## src/rtl/spi_tx_frame_ctrl.sv

```systemverilog
`default_nettype none
// ============================================================================
//  Module      : spi_tx_frame_ctrl
//  Description : Frame sequencer and write arbiter in front of the SPI TX
//                shift engine (sclk_tx domain). Round-robin arbitrates CPU
//                and DMA writes into a DEPTH-entry FIFO, presents the head
//                word to the shifter, pops one word per tx_start, counts
//                frames against spi_tnum_max, optionally runs one CRC frame,
//                and reports txe / busy / udr / done status.
//  Ports       : sclk_tx, spi_tx_rst (sync, active-high)
//                enable, crc_en, spi_tnum_max[12:0]   - transfer control
//                cpu_wr_valid/data/ready               - CPU write port
//                dma_wr_valid/data/ready               - DMA write port
//                tx_start                              - shifter frame pulse
//                spi_tx_data, shift_en                 - to shift engine
//                txe, busy, udr, udr_clr, done, fifo_level - status
//  Revision    : 1.0  initial release
// ============================================================================
module spi_tx_frame_ctrl #(
  parameter int DEPTH = 4,
  parameter int DW    = 32
) (
  input  logic                         sclk_tx,
  input  logic                         spi_tx_rst,
  input  logic                         enable,
  input  logic                         crc_en,
  input  logic [12:0]                  spi_tnum_max,
  input  logic                         cpu_wr_valid,
  input  logic [DW-1:0]                cpu_wr_data,
  output logic                         cpu_wr_ready,
  input  logic                         dma_wr_valid,
  input  logic [DW-1:0]                dma_wr_data,
  output logic                         dma_wr_ready,
  input  logic                         tx_start,
  output logic [DW-1:0]                spi_tx_data,
  output logic                         shift_en,
  output logic                         txe,
  output logic                         busy,
  output logic                         udr,
  input  logic                         udr_clr,
  output logic                         done,
  output logic [$clog2(DEPTH+1)-1:0]   fifo_level
);

  localparam int AW = $clog2(DEPTH);
  localparam int LW = $clog2(DEPTH+1);

  typedef enum logic [1:0] {
    S_IDLE = 2'd0,
    S_RUN  = 2'd1,
    S_CRC  = 2'd2,
    S_DONE = 2'd3
  } state_t;

  state_t          r_state;
  logic [12:0]     r_frame_cnt;
  logic            r_busy;
  logic            r_done;
  logic            r_udr;
  logic            r_txe;
  logic            r_last_cpu;   // 1: last accepted push was CPU, 0: DMA
  logic [AW-1:0]   r_rd_ptr;
  logic [AW-1:0]   r_wr_ptr;
  logic [LW-1:0]   r_level;
  logic [DW-1:0]   r_head;
  logic [DW-1:0]   r_mem [DEPTH];

  logic            w_full;
  logic            w_empty;
  logic            w_cpu_gnt;
  logic            w_dma_gnt;
  logic            w_push;
  logic [DW-1:0]   w_push_data;
  logic            w_active;
  logic            w_flush;
  logic            w_frame;
  logic            w_pop;
  logic            w_udr_set;
  logic [LW-1:0]   w_remain;
  logic [LW-1:0]   w_level_nxt;
  logic [AW-1:0]   w_rd_nxt;
  logic [DW-1:0]   w_head_nxt;
  logic [12:0]     w_cnt_inc;

  // Arbitration: a lone requester wins; on a tie the side that did not win
  // the last accepted push gets the grant.
  assign w_full      = (r_level == LW'(DEPTH));
  assign w_empty     = (r_level == '0);
  assign w_cpu_gnt   = cpu_wr_valid & (~dma_wr_valid | ~r_last_cpu);
  assign w_dma_gnt   = dma_wr_valid & ~w_cpu_gnt;
  assign cpu_wr_ready = w_cpu_gnt & ~w_full;
  assign dma_wr_ready = w_dma_gnt & ~w_full;
  assign w_push      = cpu_wr_ready | dma_wr_ready;
  assign w_push_data = w_cpu_gnt ? cpu_wr_data : dma_wr_data;

  assign w_active  = (r_state == S_RUN) | (r_state == S_CRC);
  assign w_flush   = w_active & ~enable;
  assign w_frame   = (r_state == S_RUN) & enable & tx_start;
  // A frame taken from an empty FIFO is an underrun, even if a push lands
  // in the same cycle.
  assign w_pop     = w_frame & ~w_empty;
  assign w_udr_set = w_frame & w_empty;

  // Flush drops all stored entries; a push accepted in the same cycle still
  // lands so that a granted write is never lost.
  assign w_remain    = w_flush ? '0 : (r_level - {{(LW-1){1'b0}}, w_pop});
  assign w_rd_nxt    = w_flush ? r_wr_ptr : (r_rd_ptr + {{(AW-1){1'b0}}, w_pop});
  assign w_level_nxt = w_remain + {{(LW-1){1'b0}}, w_push};

  always_comb begin
    w_head_nxt = '0;
    if (w_remain != '0)
      w_head_nxt = r_mem[w_rd_nxt];
    else if (w_push)
      w_head_nxt = w_push_data;
  end

  assign w_cnt_inc = (r_frame_cnt == 13'h1FFF) ? r_frame_cnt : (r_frame_cnt + 13'd1);

  // FIFO storage carries no reset; its content is masked by the level.
  always_ff @(posedge sclk_tx) begin
    if (w_push)
      r_mem[r_wr_ptr] <= w_push_data;
  end

  always_ff @(posedge sclk_tx) begin
    if (spi_tx_rst) begin
      r_rd_ptr   <= '0;
      r_wr_ptr   <= '0;
      r_level    <= '0;
      r_head     <= '0;
      r_txe      <= 1'b1;
      r_last_cpu <= 1'b0;
    end else begin
      if (w_push) begin
        r_wr_ptr   <= r_wr_ptr + {{(AW-1){1'b0}}, 1'b1};
        r_last_cpu <= cpu_wr_ready;
      end
      r_rd_ptr <= w_rd_nxt;
      r_level  <= w_level_nxt;
      r_head   <= w_head_nxt;
      r_txe    <= (w_level_nxt == '0);
    end
  end

  // Sticky underrun: a new set in the same cycle beats the clear.
  always_ff @(posedge sclk_tx) begin
    if (spi_tx_rst)
      r_udr <= 1'b0;
    else if (w_udr_set)
      r_udr <= 1'b1;
    else if (udr_clr)
      r_udr <= 1'b0;
  end

  always_ff @(posedge sclk_tx) begin
    if (spi_tx_rst) begin
      r_state     <= S_IDLE;
      r_frame_cnt <= '0;
      r_busy      <= 1'b0;
      r_done      <= 1'b0;
    end else begin
      r_done <= 1'b0;
      case (r_state)
        S_IDLE: begin
          if (enable & ~r_txe) begin
            r_state     <= S_RUN;
            r_frame_cnt <= '0;
            r_busy      <= 1'b1;
          end
        end
        S_RUN: begin
          if (~enable) begin
            r_state     <= S_IDLE;
            r_frame_cnt <= '0;
            r_busy      <= 1'b0;
          end else if (tx_start) begin
            r_frame_cnt <= w_cnt_inc;
            if ((spi_tnum_max != 13'd0) && (w_cnt_inc == spi_tnum_max)) begin
              if (crc_en) begin
                r_state <= S_CRC;
              end else begin
                r_state <= S_DONE;
                r_done  <= 1'b1;
              end
            end
          end
        end
        S_CRC: begin
          if (~enable) begin
            r_state     <= S_IDLE;
            r_frame_cnt <= '0;
            r_busy      <= 1'b0;
          end else if (tx_start) begin
            r_state <= S_DONE;
            r_done  <= 1'b1;
          end
        end
        default: begin
          r_state <= S_IDLE;
          r_busy  <= 1'b0;
        end
      endcase
    end
  end

  assign shift_en    = w_active;
  assign spi_tx_data = r_head;
  assign txe         = r_txe;
  assign busy        = r_busy;
  assign udr         = r_udr;
  assign done        = r_done;
  assign fifo_level  = r_level;

endmodule
`default_nettype wire
```

## config.mk

```make
export PLATFORM = asap7
export DESIGN_NAME = spi_tx_frame_ctrl
export DESIGN_NICKNAME = d
export VERILOG_FILES = /design/src/rtl/spi_tx_frame_ctrl.sv
export SDC_FILE = /design/constraint.sdc
export NUM_CORES = 1
export LEC_CHECK = 0
export BUFFER_PORTS_ARGS = -buffer_cell BUFx2_ASAP7_75t_R
export CAP_MARGIN = 20
export CORE_UTILIZATION = 40
export CORNER = BC
export CTS_CLUSTER_SIZE = 14
export DETAILED_ROUTE_END_ITERATION = 10
export PLACE_DENSITY_LB_ADDON = 0.05
export SLEW_MARGIN = 20
export SYNTH_ARGS = -nofsm -noshare
export SYNTH_HDL_FRONTEND = slang
export SYNTH_SLANG_ARGS = --single-unit
```

## constraint.sdc

```tcl
# times in ps, capacitances in fF
create_clock -name sclk_tx -period 270 [get_ports sclk_tx]
set_input_delay 0 -clock sclk_tx [delete_from_list [all_inputs] [get_ports sclk_tx]]
set_output_delay 0 -clock sclk_tx [all_outputs]
set_load 0.5 [all_outputs]
```

==> metrics.yaml, run 1 <==
status: "finished clean"
ant_nets: 0
async_flop_share_pct: 0
multi_input_area_um2: 83.7
crit_start: "r_frame_cnt[1]"
fp-row-count: 71
postRouteWirelength_mm: 3.72
min_period_ps: 265
holdPathEnd: "r_mem[1][31]"
path_cells: "OR4x1 -> BUFx6f -> NOR2x1 -> AO21x1 -> XNOR2x2 -> OR5x1 -> OR5x1 -> AOI211x1"
die_h_um: 21.3
wl_m2_mm: 1.59
wl_m4_um: 211
io_pins: 127
crit_family: "simple AND/OR/NAND/NOR gates"
cp_common_cell: "OR5x1"
syn_area_um2: 148
slew_violations: 0
ys.flop_type: "DFFHQNx1"
placed_cell_area_um2: 160
hold-path-cell-count: 6
timing.rr.start: "r_frame_cnt[1]"
vias: 11600
cp_num_buf_inv: 1
syn_area_per_cell_um2: 0.132
hold_class: "in2reg"
arrival_ps: 314
htreeDepth: 4
leakagePower_nw: 115
clock_sinks: 187
pre_cts_ws_ps: 8.98
die_w_um: 21.3
ir_drop_v: 0.00667
grt_use_total_pct: 9.88
ff2ff_path_depth: 8
regArea_um2: 54.5
syn-num-nets: 1208
fin_util_pct: 49.1
maxCapViolCount: 0
p_per_area_nw_per_um2: 26300
crit_fanout: 17
viasPerCell: 7.39
max_stage_delay_ps: 39
cp_data_required_time_ps: 319
first_global_vias: 10800
fill_cells: 1952
dieArea_um2: 452
hold_path_startpoint: "cpu_wr_data[31]"
synth_cells: 1123
ys_ff_latch: 187
clk_latency_ps: 67
finalPower_mw: 4.75
wl_m3_mm: 1.84
post-route-period-util_pct: 98.3
fin_tns_setup_ps: 0
place_congestion: 0.550
start_util_pct: 40.2
stdcell_count: 1575
fin_skew_ps: 5.80
n_antenna_cell: 0
yosysSeqAreaShare_pct: 36.8
wl_per_cell_um: 2.36
drive_gt1_share_pct: 56.7
cts_buffers: 17
grt_max_degree: 55
reg2reg_setup_slack_ps: 5
ys.warnings.count: 1
port_buffers: 126
postCtsSetupRepairBufs: 0
dr.pass1.iters: 3
dpl.hpwl_mm: 2.29
startpoint_type: "flop"
area_growth_pct: 22.1
final_area_um2: 181
grt_pass1_wl_mm: 5.71
core_area_um2: 369
path_clk_slew_ps: 15
dpl.cell_count: 1349
hold_viol: 0
worst-setup-path-type: "reg2reg"
overflow: 0
path_depth: 8
cts_tree: "built"
num-nets-final: 1506
drc: 0
yosysUniqueCellTypes: 34
cts.root.buffer_cell: "BUFx4"
finalSetupViolCount: 0
timing.rr.end: "done"
fmax_mhz: 3770
cp-end-kind: "flop"
holdWs_ps: 1.50
drt_iter0_markers: 174
tightest_slew_ps: 101
relSlewSlack_pct: 68.4
rsz0062_at_grt: "false"
clockBufferDepth: 2
setup_ws_ps: 4.62
cp_slowest_cell: "DFFHQNx1"
per-layer routing:
metal / up-vias / share of wire [%] / global-route usage, %
M2: 6529 / 43 / 23.3
M6: 0 / 0 / 0
M7: - / 0 / 0
M5: 0 / 1.8 / 1.76
M3: 493 / 50 / 20.5
M1: 4531 / - / -
M4: 79 / 5.7 / 2.28
logic make-up (layout without fill, tap and decap cells):
family          after synthesis  count (layout)  share of synthesized area [%]
xor+xnor                     21              21                           2.29
fa+ha+maj                     1               1                         0.0885
buf+inv                     157             467                           6.82
flops                       187             187                           36.8
simple gates                298             298                           18.3
compound gates              459             459                           35.7
synthesized netlist by cell type, types with 2 or more instances:
library cell / instances / area [um2]
OR3x1: 21 / 1.84
NAND2x1: 169 / 14.8
OAI22x1: 6 / 0.875
XOR2x2: 10 / 1.60
NAND3x1: 2 / 0.321
NOR2x1: 12 / 1.05
BUFx2: 93 / 6.78
AO32x1: 4 / 0.467
OA211x2: 104 / 12.1
AO21x1: 81 / 7.09
BUFx6f: 4 / 0.583
AO211x2: 33 / 7.70
XNOR2x1: 2 / 0.350
AND2x2: 53 / 4.64
OAI21x1: 6 / 0.700
OR5x1: 11 / 1.28
AND5x1: 4 / 0.467
INVx1: 58 / 2.54
AOI211x1: 2 / 0.350
OR4x1: 9 / 0.919
OR2x2: 4 / 0.350
XNOR2x2: 9 / 1.44
DFFHQNx1: 187 / 54.5
NOR3x1: 5 / 0.802
AO22x1: 2 / 0.262
AND3x1: 7 / 0.612
AOI21x1: 37 / 4.32
OA21x2: 182 / 18.6
cell type report:
type                    instances  share of cell area (%)
inverters                      58                    1.40
well taps                     142                    2.29
multi-input cells             779                    46.2
clock inverters                 4                   0.330
clock buffers                  27                    3.12
repair buffers                378                    16.5
flip-flops and latches        187                    30.1
where the power goes:
group          switching (mW)  leakage (nW)  total, mW  internal, mW
Clock                   0.413          5.69       1.01         0.595
Sequential              0.232          28.2       1.94          1.71
Combinational           0.715          81.4       1.81          1.09
Total                    1.36           115       4.75          3.39
worst reg2reg max path: stages, from the launching register on:
cell	delay [ps]
DFFHQNx1	39
OR4x1	30
BUFx6f	18
NOR2x1	31
AO21x1	25
XNOR2x2	27
OR5x1	36
OR5x1	34
AOI211x1	11
registers in the layout, indices dropped and copies added, names as in the netlist:
signal       cells
busy             1
fifo_level       3
txe              1
r_rd_ptr         2
spi_tx_data     32
r_wr_ptr         2
r_state          2
r_last_cpu       1
r_mem          128
done             1
r_frame_cnt     13
udr              1
timing repair:
item                                   4_1_cts  5_1_grt
setup endpoints to repair                    0        4
hold buffers                               194        1
gates resized for setup                      0        3
endpoints found under the hold margin      176        1
cell usage in the layout (no fill, tap or decap), types with 3 or more instances in the layout:
master,instances
NAND2x1,169
OR2x2,4
NOR3x1,5
DFFHQNx1,186
OR3x2,4
XNOR2x2,9
NOR2x1,12
AOI21x1,37
BUFx2,323
AO21x1,81
BUFx24,3
AND5x1,4
OA211x2,104
BUFx6f,24
OAI22x1,6
INVx1,58
OA21x2,182
AO32x1,4
AO211x2,33
AND2x2,53
XOR2x2,10
BUFx3,32
OR5x1,11
OR3x1,17
AND3x1,7
OAI21x1,6
OR4x1,8
BUFx10,16
BUFx4f,4
how the worst max path moves through the flow:
stage,to
finish,done
global route,done
CTS,r_state[1]
detailed placement,done
global placement,done
floorplan,done
Note: power is estimated with default switching activity, not from simulation.
==> run 2: changes to the inputs <==
CORE_UTILIZATION = 60   (was 40)
==> metrics.yaml, run 2 (synthesis gave the netlist of run 1 again) <==
wl_m4_um: 294  # +39%
cts.root.buffer_cell: "BUFx4"
wl_m3_mm: 1.67  # -9.3%
die_w_um: 17.7  # -17%
postCtsSetupRepairBufs: 0  # unchanged
cts_tree: "built"
status: "finished clean"
ff2ff_path_depth: 7  # -1
sw_frac_of_total_pct: 30.5  # +1.9 points
startpoint_type: "flop"
wl_m2_mm: 1.23  # -23%
overflow: 0  # unchanged
holdWs_ps: 1.26  # -0.235 ps
vias: 11600  # -0.40%
min_period_ps: 267  # +1.46 ps
largest_register_ffs: 128  # unchanged
final_common_cell: "BUFx2"
multi_input_area_um2: 83.7  # unchanged
drive_gt1_share_pct: 56.5  # -0.22 points
cp-end-kind: "flop"
reg2reg_setup_slack_ps: 3  # about the same
fin_skew_ps: 6.83  # +1.03 ps
slew_violations: 0  # unchanged
crit_fanout: 10  # -7
drc: 0  # unchanged
cts_buffers: 17  # unchanged
fp-row-count: 57  # -20%
hold_class: "in2reg"
ir_drop_v: 0.00841  # +26%
first_global_vias: 10600  # -1.4%
grt_pass1_wl_mm: 5.18  # -9.3%
fin_tns_setup_ps: 0  # unchanged
clk_latency_ps: 66  # about the same
timing.rr.end: "done"
core_area_um2: 241  # -35%
regArea_um2: 54.5  # about the same
seqPwrFrac_pct: 41.8  # +1.0 points
hold-path-cell-count: 6  # unchanged
drt_iter0_markers: 197  # +13%
relSlewSlack_pct: 50.5  # -18 points
holdPathEnd: "r_mem[2][31]"
wl_per_cell_um: 2.12  # -9.9%
io_pins: 127  # unchanged
arrival_ps: 316  # +2 ps
port_buffers: 126  # unchanged
grt_use_total_pct: 12.4  # +2.6 points
finalSetupViolCount: 0  # unchanged
postRouteWirelength_mm: 3.28  # -12%
leakagePower_nw: 113  # -1.9%
tightest_slew_ps: 158  # +57.1 ps
hold_path_startpoint: "dma_wr_data[31]"
fmax_mhz: 3750  # -0.55%
clkPwrFrac_pct: 19.4  # -1.8 points
dr.pass1.iters: 4  # +1
dpl.hpwl_mm: 1.93  # -16%
clock_sinks: 187  # unchanged
rsz0062_at_grt: "false"
hold_viol: 0  # unchanged
pwr-share-comb_pct: 38.8  # +0.8 points
n_antenna_cell: 0  # unchanged
setup_ws_ps: 3.16  # -1.46 ps
start_util_pct: 61.5  # +21 points
ant_nets: 0  # unchanged
mostFrequentLayoutCells: "320 x BUFx2, 187 x DFFHQNx1, 182 x OA21x2"
place_congestion: 0.550  # unchanged
cp_data_required_time_ps: 319  # about the same
grt_max_degree: 56  # +1.8%
maxCapViolCount: 0  # unchanged
clockBufferDepth: 2  # unchanged
p_per_area_nw_per_um2: 25800  # -1.6%
dieArea_um2: 314  # -30%
top_register: "r_mem"
timing.rr.start: "r_frame_cnt[7]"
area_growth_pct: 20.9
pre_cts_ws_ps: 8.24  # -0.743 ps
path_clk_slew_ps: 16  # +2 ps
viasPerCell: 7.51  # +1.7%
p_int_mw: 3.22  # -5.1%
p_sw_mw: 1.41  # +3.8%
post-route-period-util_pct: 98.8  # +0.54 points
htreeDepth: 4  # unchanged
placed_cell_area_um2: 159  # -1.0%
fill_cells: 1256  # -36%
final_area_um2: 179  # -0.94%
die_h_um: 17.7  # -17%
num-nets-final: 1500  # -0.40%
worst-setup-path-type: "reg2reg"
run 2: cell types whose count changed in the layout (fill, tap and decap cells not counted), sizes merged:
cell     change
BUF         -15
INV          +6
CKINVDC      +4
run 2: final cells by class:
cell class              instances  area share, %
well taps                     114           1.85
clock buffers                  18           2.01
multi-input cells             779           46.7
clock inverters                14           1.51
flip-flops and latches        187           30.4
inverters                      58           1.42
repair buffers                372           16.1
run 2: what timing repair did:
action,in CTS,in global routing
hold buffers,193,1
endpoints found under the hold margin,183,1
setup endpoints to repair,1,0
resized for setup,1,0
run 2: critical path: stages, from the launching register on:
cell,delay [ps]
DFFHQNx1,44
OR4x2,48
NOR2x1,25
AO21x1,25
XNOR2x2,27
OR5x1,36
OR5x1,33
AOI211x1,11
run 2: through the flow:
step | util [%] | std cells | power [mW]
floorplan | - | 1123 | 3.37
global placement | 65.9 | 1316 | 3.58
detailed placement | 65.9 | 1316 | 3.59
CTS | 74.3 | 1541 | 4.62
global route | 74.4 | 1542 | 4.75
finish | 74.4 | 1542 | 4.63
run 2: power by group through the flow:
stage	sequential, mW	clock (mW)	combinational, mW
4_1_cts	1.93	0.904	1.79
6_report	1.94	0.900	1.79
3_3_place_gp	1.97	0	1.62
2_1_floorplan	1.94	0	1.43
3_5_place_dp	1.97	0	1.63
5_1_grt	1.95	0.933	1.86
run 2: how the worst max path moves through the flow:
stage | startpoint | end | slack (ps)
5_1_grt | r_frame_cnt[7] | done | 1
3_3_place_gp | r_frame_cnt[7] | done | 9
4_1_cts | r_frame_cnt[7] | done | 7
2_1_floorplan | r_frame_cnt[4] | done | 13
6_report | r_frame_cnt[7] | done | 3
3_5_place_dp | r_frame_cnt[7] | done | 8
run 2: metal layers:
layer	GRT usage, %	share of wire [%]
M7	0	0
M6	0	0
M5	2.80	2.4
M4	2.29	9.0
M3	26.5	51
M2	28.6	38
==> run 3: changes to the inputs <==
CTS_CLUSTER_DIAMETER = 5   (was unset)
MAX_ROUTING_LAYER = M5   (was unset)
clock period = 281 ps   (was 270 ps; I/O delays follow)
==> metrics.yaml, run 3 (synthesis gave the netlist of run 1 again) <==
core_area_um2: 241  # unchanged
io_pins: 127  # unchanged
clockBufferDepth: 2  # unchanged
fin_skew_ps: 5.48  # -1.35 ps
dpl.cell_count: 1312  # -0.30%
maxCapViolCount: 0  # unchanged
cts_tree: "built"
cp_common_cell: "AO21x1"
area_growth_pct: 20.6
start_util_pct: 61.5  # unchanged
overflow: 0  # unchanged
worst-setup-path-type: "reg2reg"
cp_data_required_time_ps: 335  # +16 ps
wl_per_cell_um: 2.12  # -0.23%
cts.root.buffer_cell: "BUFx4"
drc: 0  # unchanged
grt_use_total_pct: 16.1  # +3.7 points
port_buffers: 126  # unchanged
n_antenna_cell: 0  # unchanged
hold_class: "in2reg"
startpoint_type: "flop"
stdcell_count: 1538  # -0.26%
first_global_vias: 10600  # -0.12%
slew_violations: 0  # unchanged
post-route-period-util_pct: 95.5  # -3.3 points
grt_max_degree: 64  # +14%
hold_path_startpoint: "spi_tx_rst"
grt.busiest_layer: "M2"
dr.pass1.iters: 6  # +2
fmax_mhz: 3720  # -0.62%
fin_util_pct: 74.2  # -0.18 points
drive_gt1_share_pct: 56.4  # -0.12 points
ir_drop_v: 0.00980  # +16%
grtUsagem4_pct: 2.66  # +0.37 points
cts_buffers: 17  # unchanged
relSlewSlack_pct: 54.6  # +4.1 points
path_cells: "OR4x2 -> OR3x1 -> BUFx3 -> AO21x1 -> OA211x2 -> AND5x1 -> AO21x1 -> AOI21x1 -> BUFx2"
tightest_slew_ps: 145  # -13.0 ps
clk_latency_ps: 65  # about the same
dpl.hpwl_mm: 1.95  # +1.1%
min_period_ps: 268  # +1.65 ps
max_stage_delay_ps: 51  # +4 ps
final_common_cell: "BUFx2"
path_clk_slew_ps: 18  # about the same
crit_family: "simple AND/OR/NAND/NOR gates"
mostFrequentLayoutCells: "321 x BUFx2, 187 x DFFHQNx1, 182 x OA21x2"
top_register: "r_mem"
fp-row-count: 57  # unchanged
use_m3_pct: 26.6  # +0.085 points
grtUsagem2_pct: 28.3  # -0.30 points
placed_cell_area_um2: 158  # -0.29%
fin_tns_setup_ps: 0  # unchanged
leakagePower_nw: 112  # -0.79%
arrival_ps: 323  # +7 ps
place_congestion: 0.569  # +3.6%
drt_iter0_markers: 222  # +13%
cp-end-kind: "flop"
clock_sinks: 187  # unchanged
hold_viol: 0  # unchanged
dieArea_um2: 314  # unchanged
final_area_um2: 179  # -0.24%
finalSetupViolCount: 0  # unchanged
ant_nets: 0  # unchanged
p_per_area_nw_per_um2: 24800  # -4.1%
cp_slowest_cell: "OR4x2"
viasPerCell: 7.52  # about the same
crit_start: "r_frame_cnt[6]"
die_w_um: 17.7  # unchanged
largest_register_ffs: 128  # unchanged
status: "finished clean"
num-nets-final: 1496  # -0.27%
grt_pass1_wl_mm: 5.20  # +0.39%
timing.rr.start: "r_frame_cnt[6]"
postRouteWirelength_mm: 3.26  # -0.49%
htreeDepth: 4  # unchanged
vias: 11600  # -0.20%
rsz0062_at_grt: "false"
die_h_um: 17.7  # unchanged
postCtsSetupRepairBufs: 0  # unchanged
cp_num_buf_inv: 2  # +2
crit_fanout: 12  # +2
-- run 3: tightest hold or removal path: cells and delay by family --
| family | cells | cell delay, ps |
|---|---|---|
| buffers and inverters | 3 | 65 |
| AOI/OAI and AO/OA | 1 | 12 |
-- run 3: worst paths after layout --
check / end / slack [ps] / cells past startpoint
worst min-delay path: r_frame_cnt[12] / 2 / 4
worst max-delay path: r_state[0] / 13 / 9
worst min register to register: r_mem[3][22] / 45 / 2
worst max register to register: r_state[0] / 13 / 9
-- run 3: area by class of cell --
| type | count | area, um2 |
|---|---|---|
| sequential | 187 | 54.5 |
| clock buffer | 18 | 3.44 |
| fill | 1224 | 62.2 |
| timing repair buffer | 368 | 28.4 |
| tap | 114 | 3.32 |
| clock inverter | 14 | 2.90 |
| inverter | 58 | 2.54 |
| multi-input combinational | 779 | 83.7 |
-- run 3: per-stage QoR --
step | power, mW | hold WS [ps] | worst slack (ps)
floorplan | 3.24 | 12.1 | 23.9
global placement | 3.44 | 29.7 | 11.4
detailed placement | 3.45 | 30.0 | 10.6
CTS | 4.42 | 2.53 | 4.67
global route | 4.54 | 1.49 | 7.27
finish | 4.43 | 1.62 | 12.5
-- run 3: what timing repair did --
action,4_1_cts,5_1_grt
endpoints found under the setup margin,0,3
hold buffers,194,0
resized for setup,0,1
hold endpoints to repair,182,0
-- run 3: metal layers --
layer	up-vias	routed length, um
M2	6314	1260
M5	0	67
M6	0	0
M1	4513	-
M4	85	271
M3	651	1670
M7	-	0
-- run 3: power by group --
group	switching, mW	total, mW	internal (mW)	leakage, nW
Combinational	0.682	1.72	1.04	79.3
Sequential	0.220	1.86	1.64	28.1
Clock	0.457	0.848	0.391	4.77
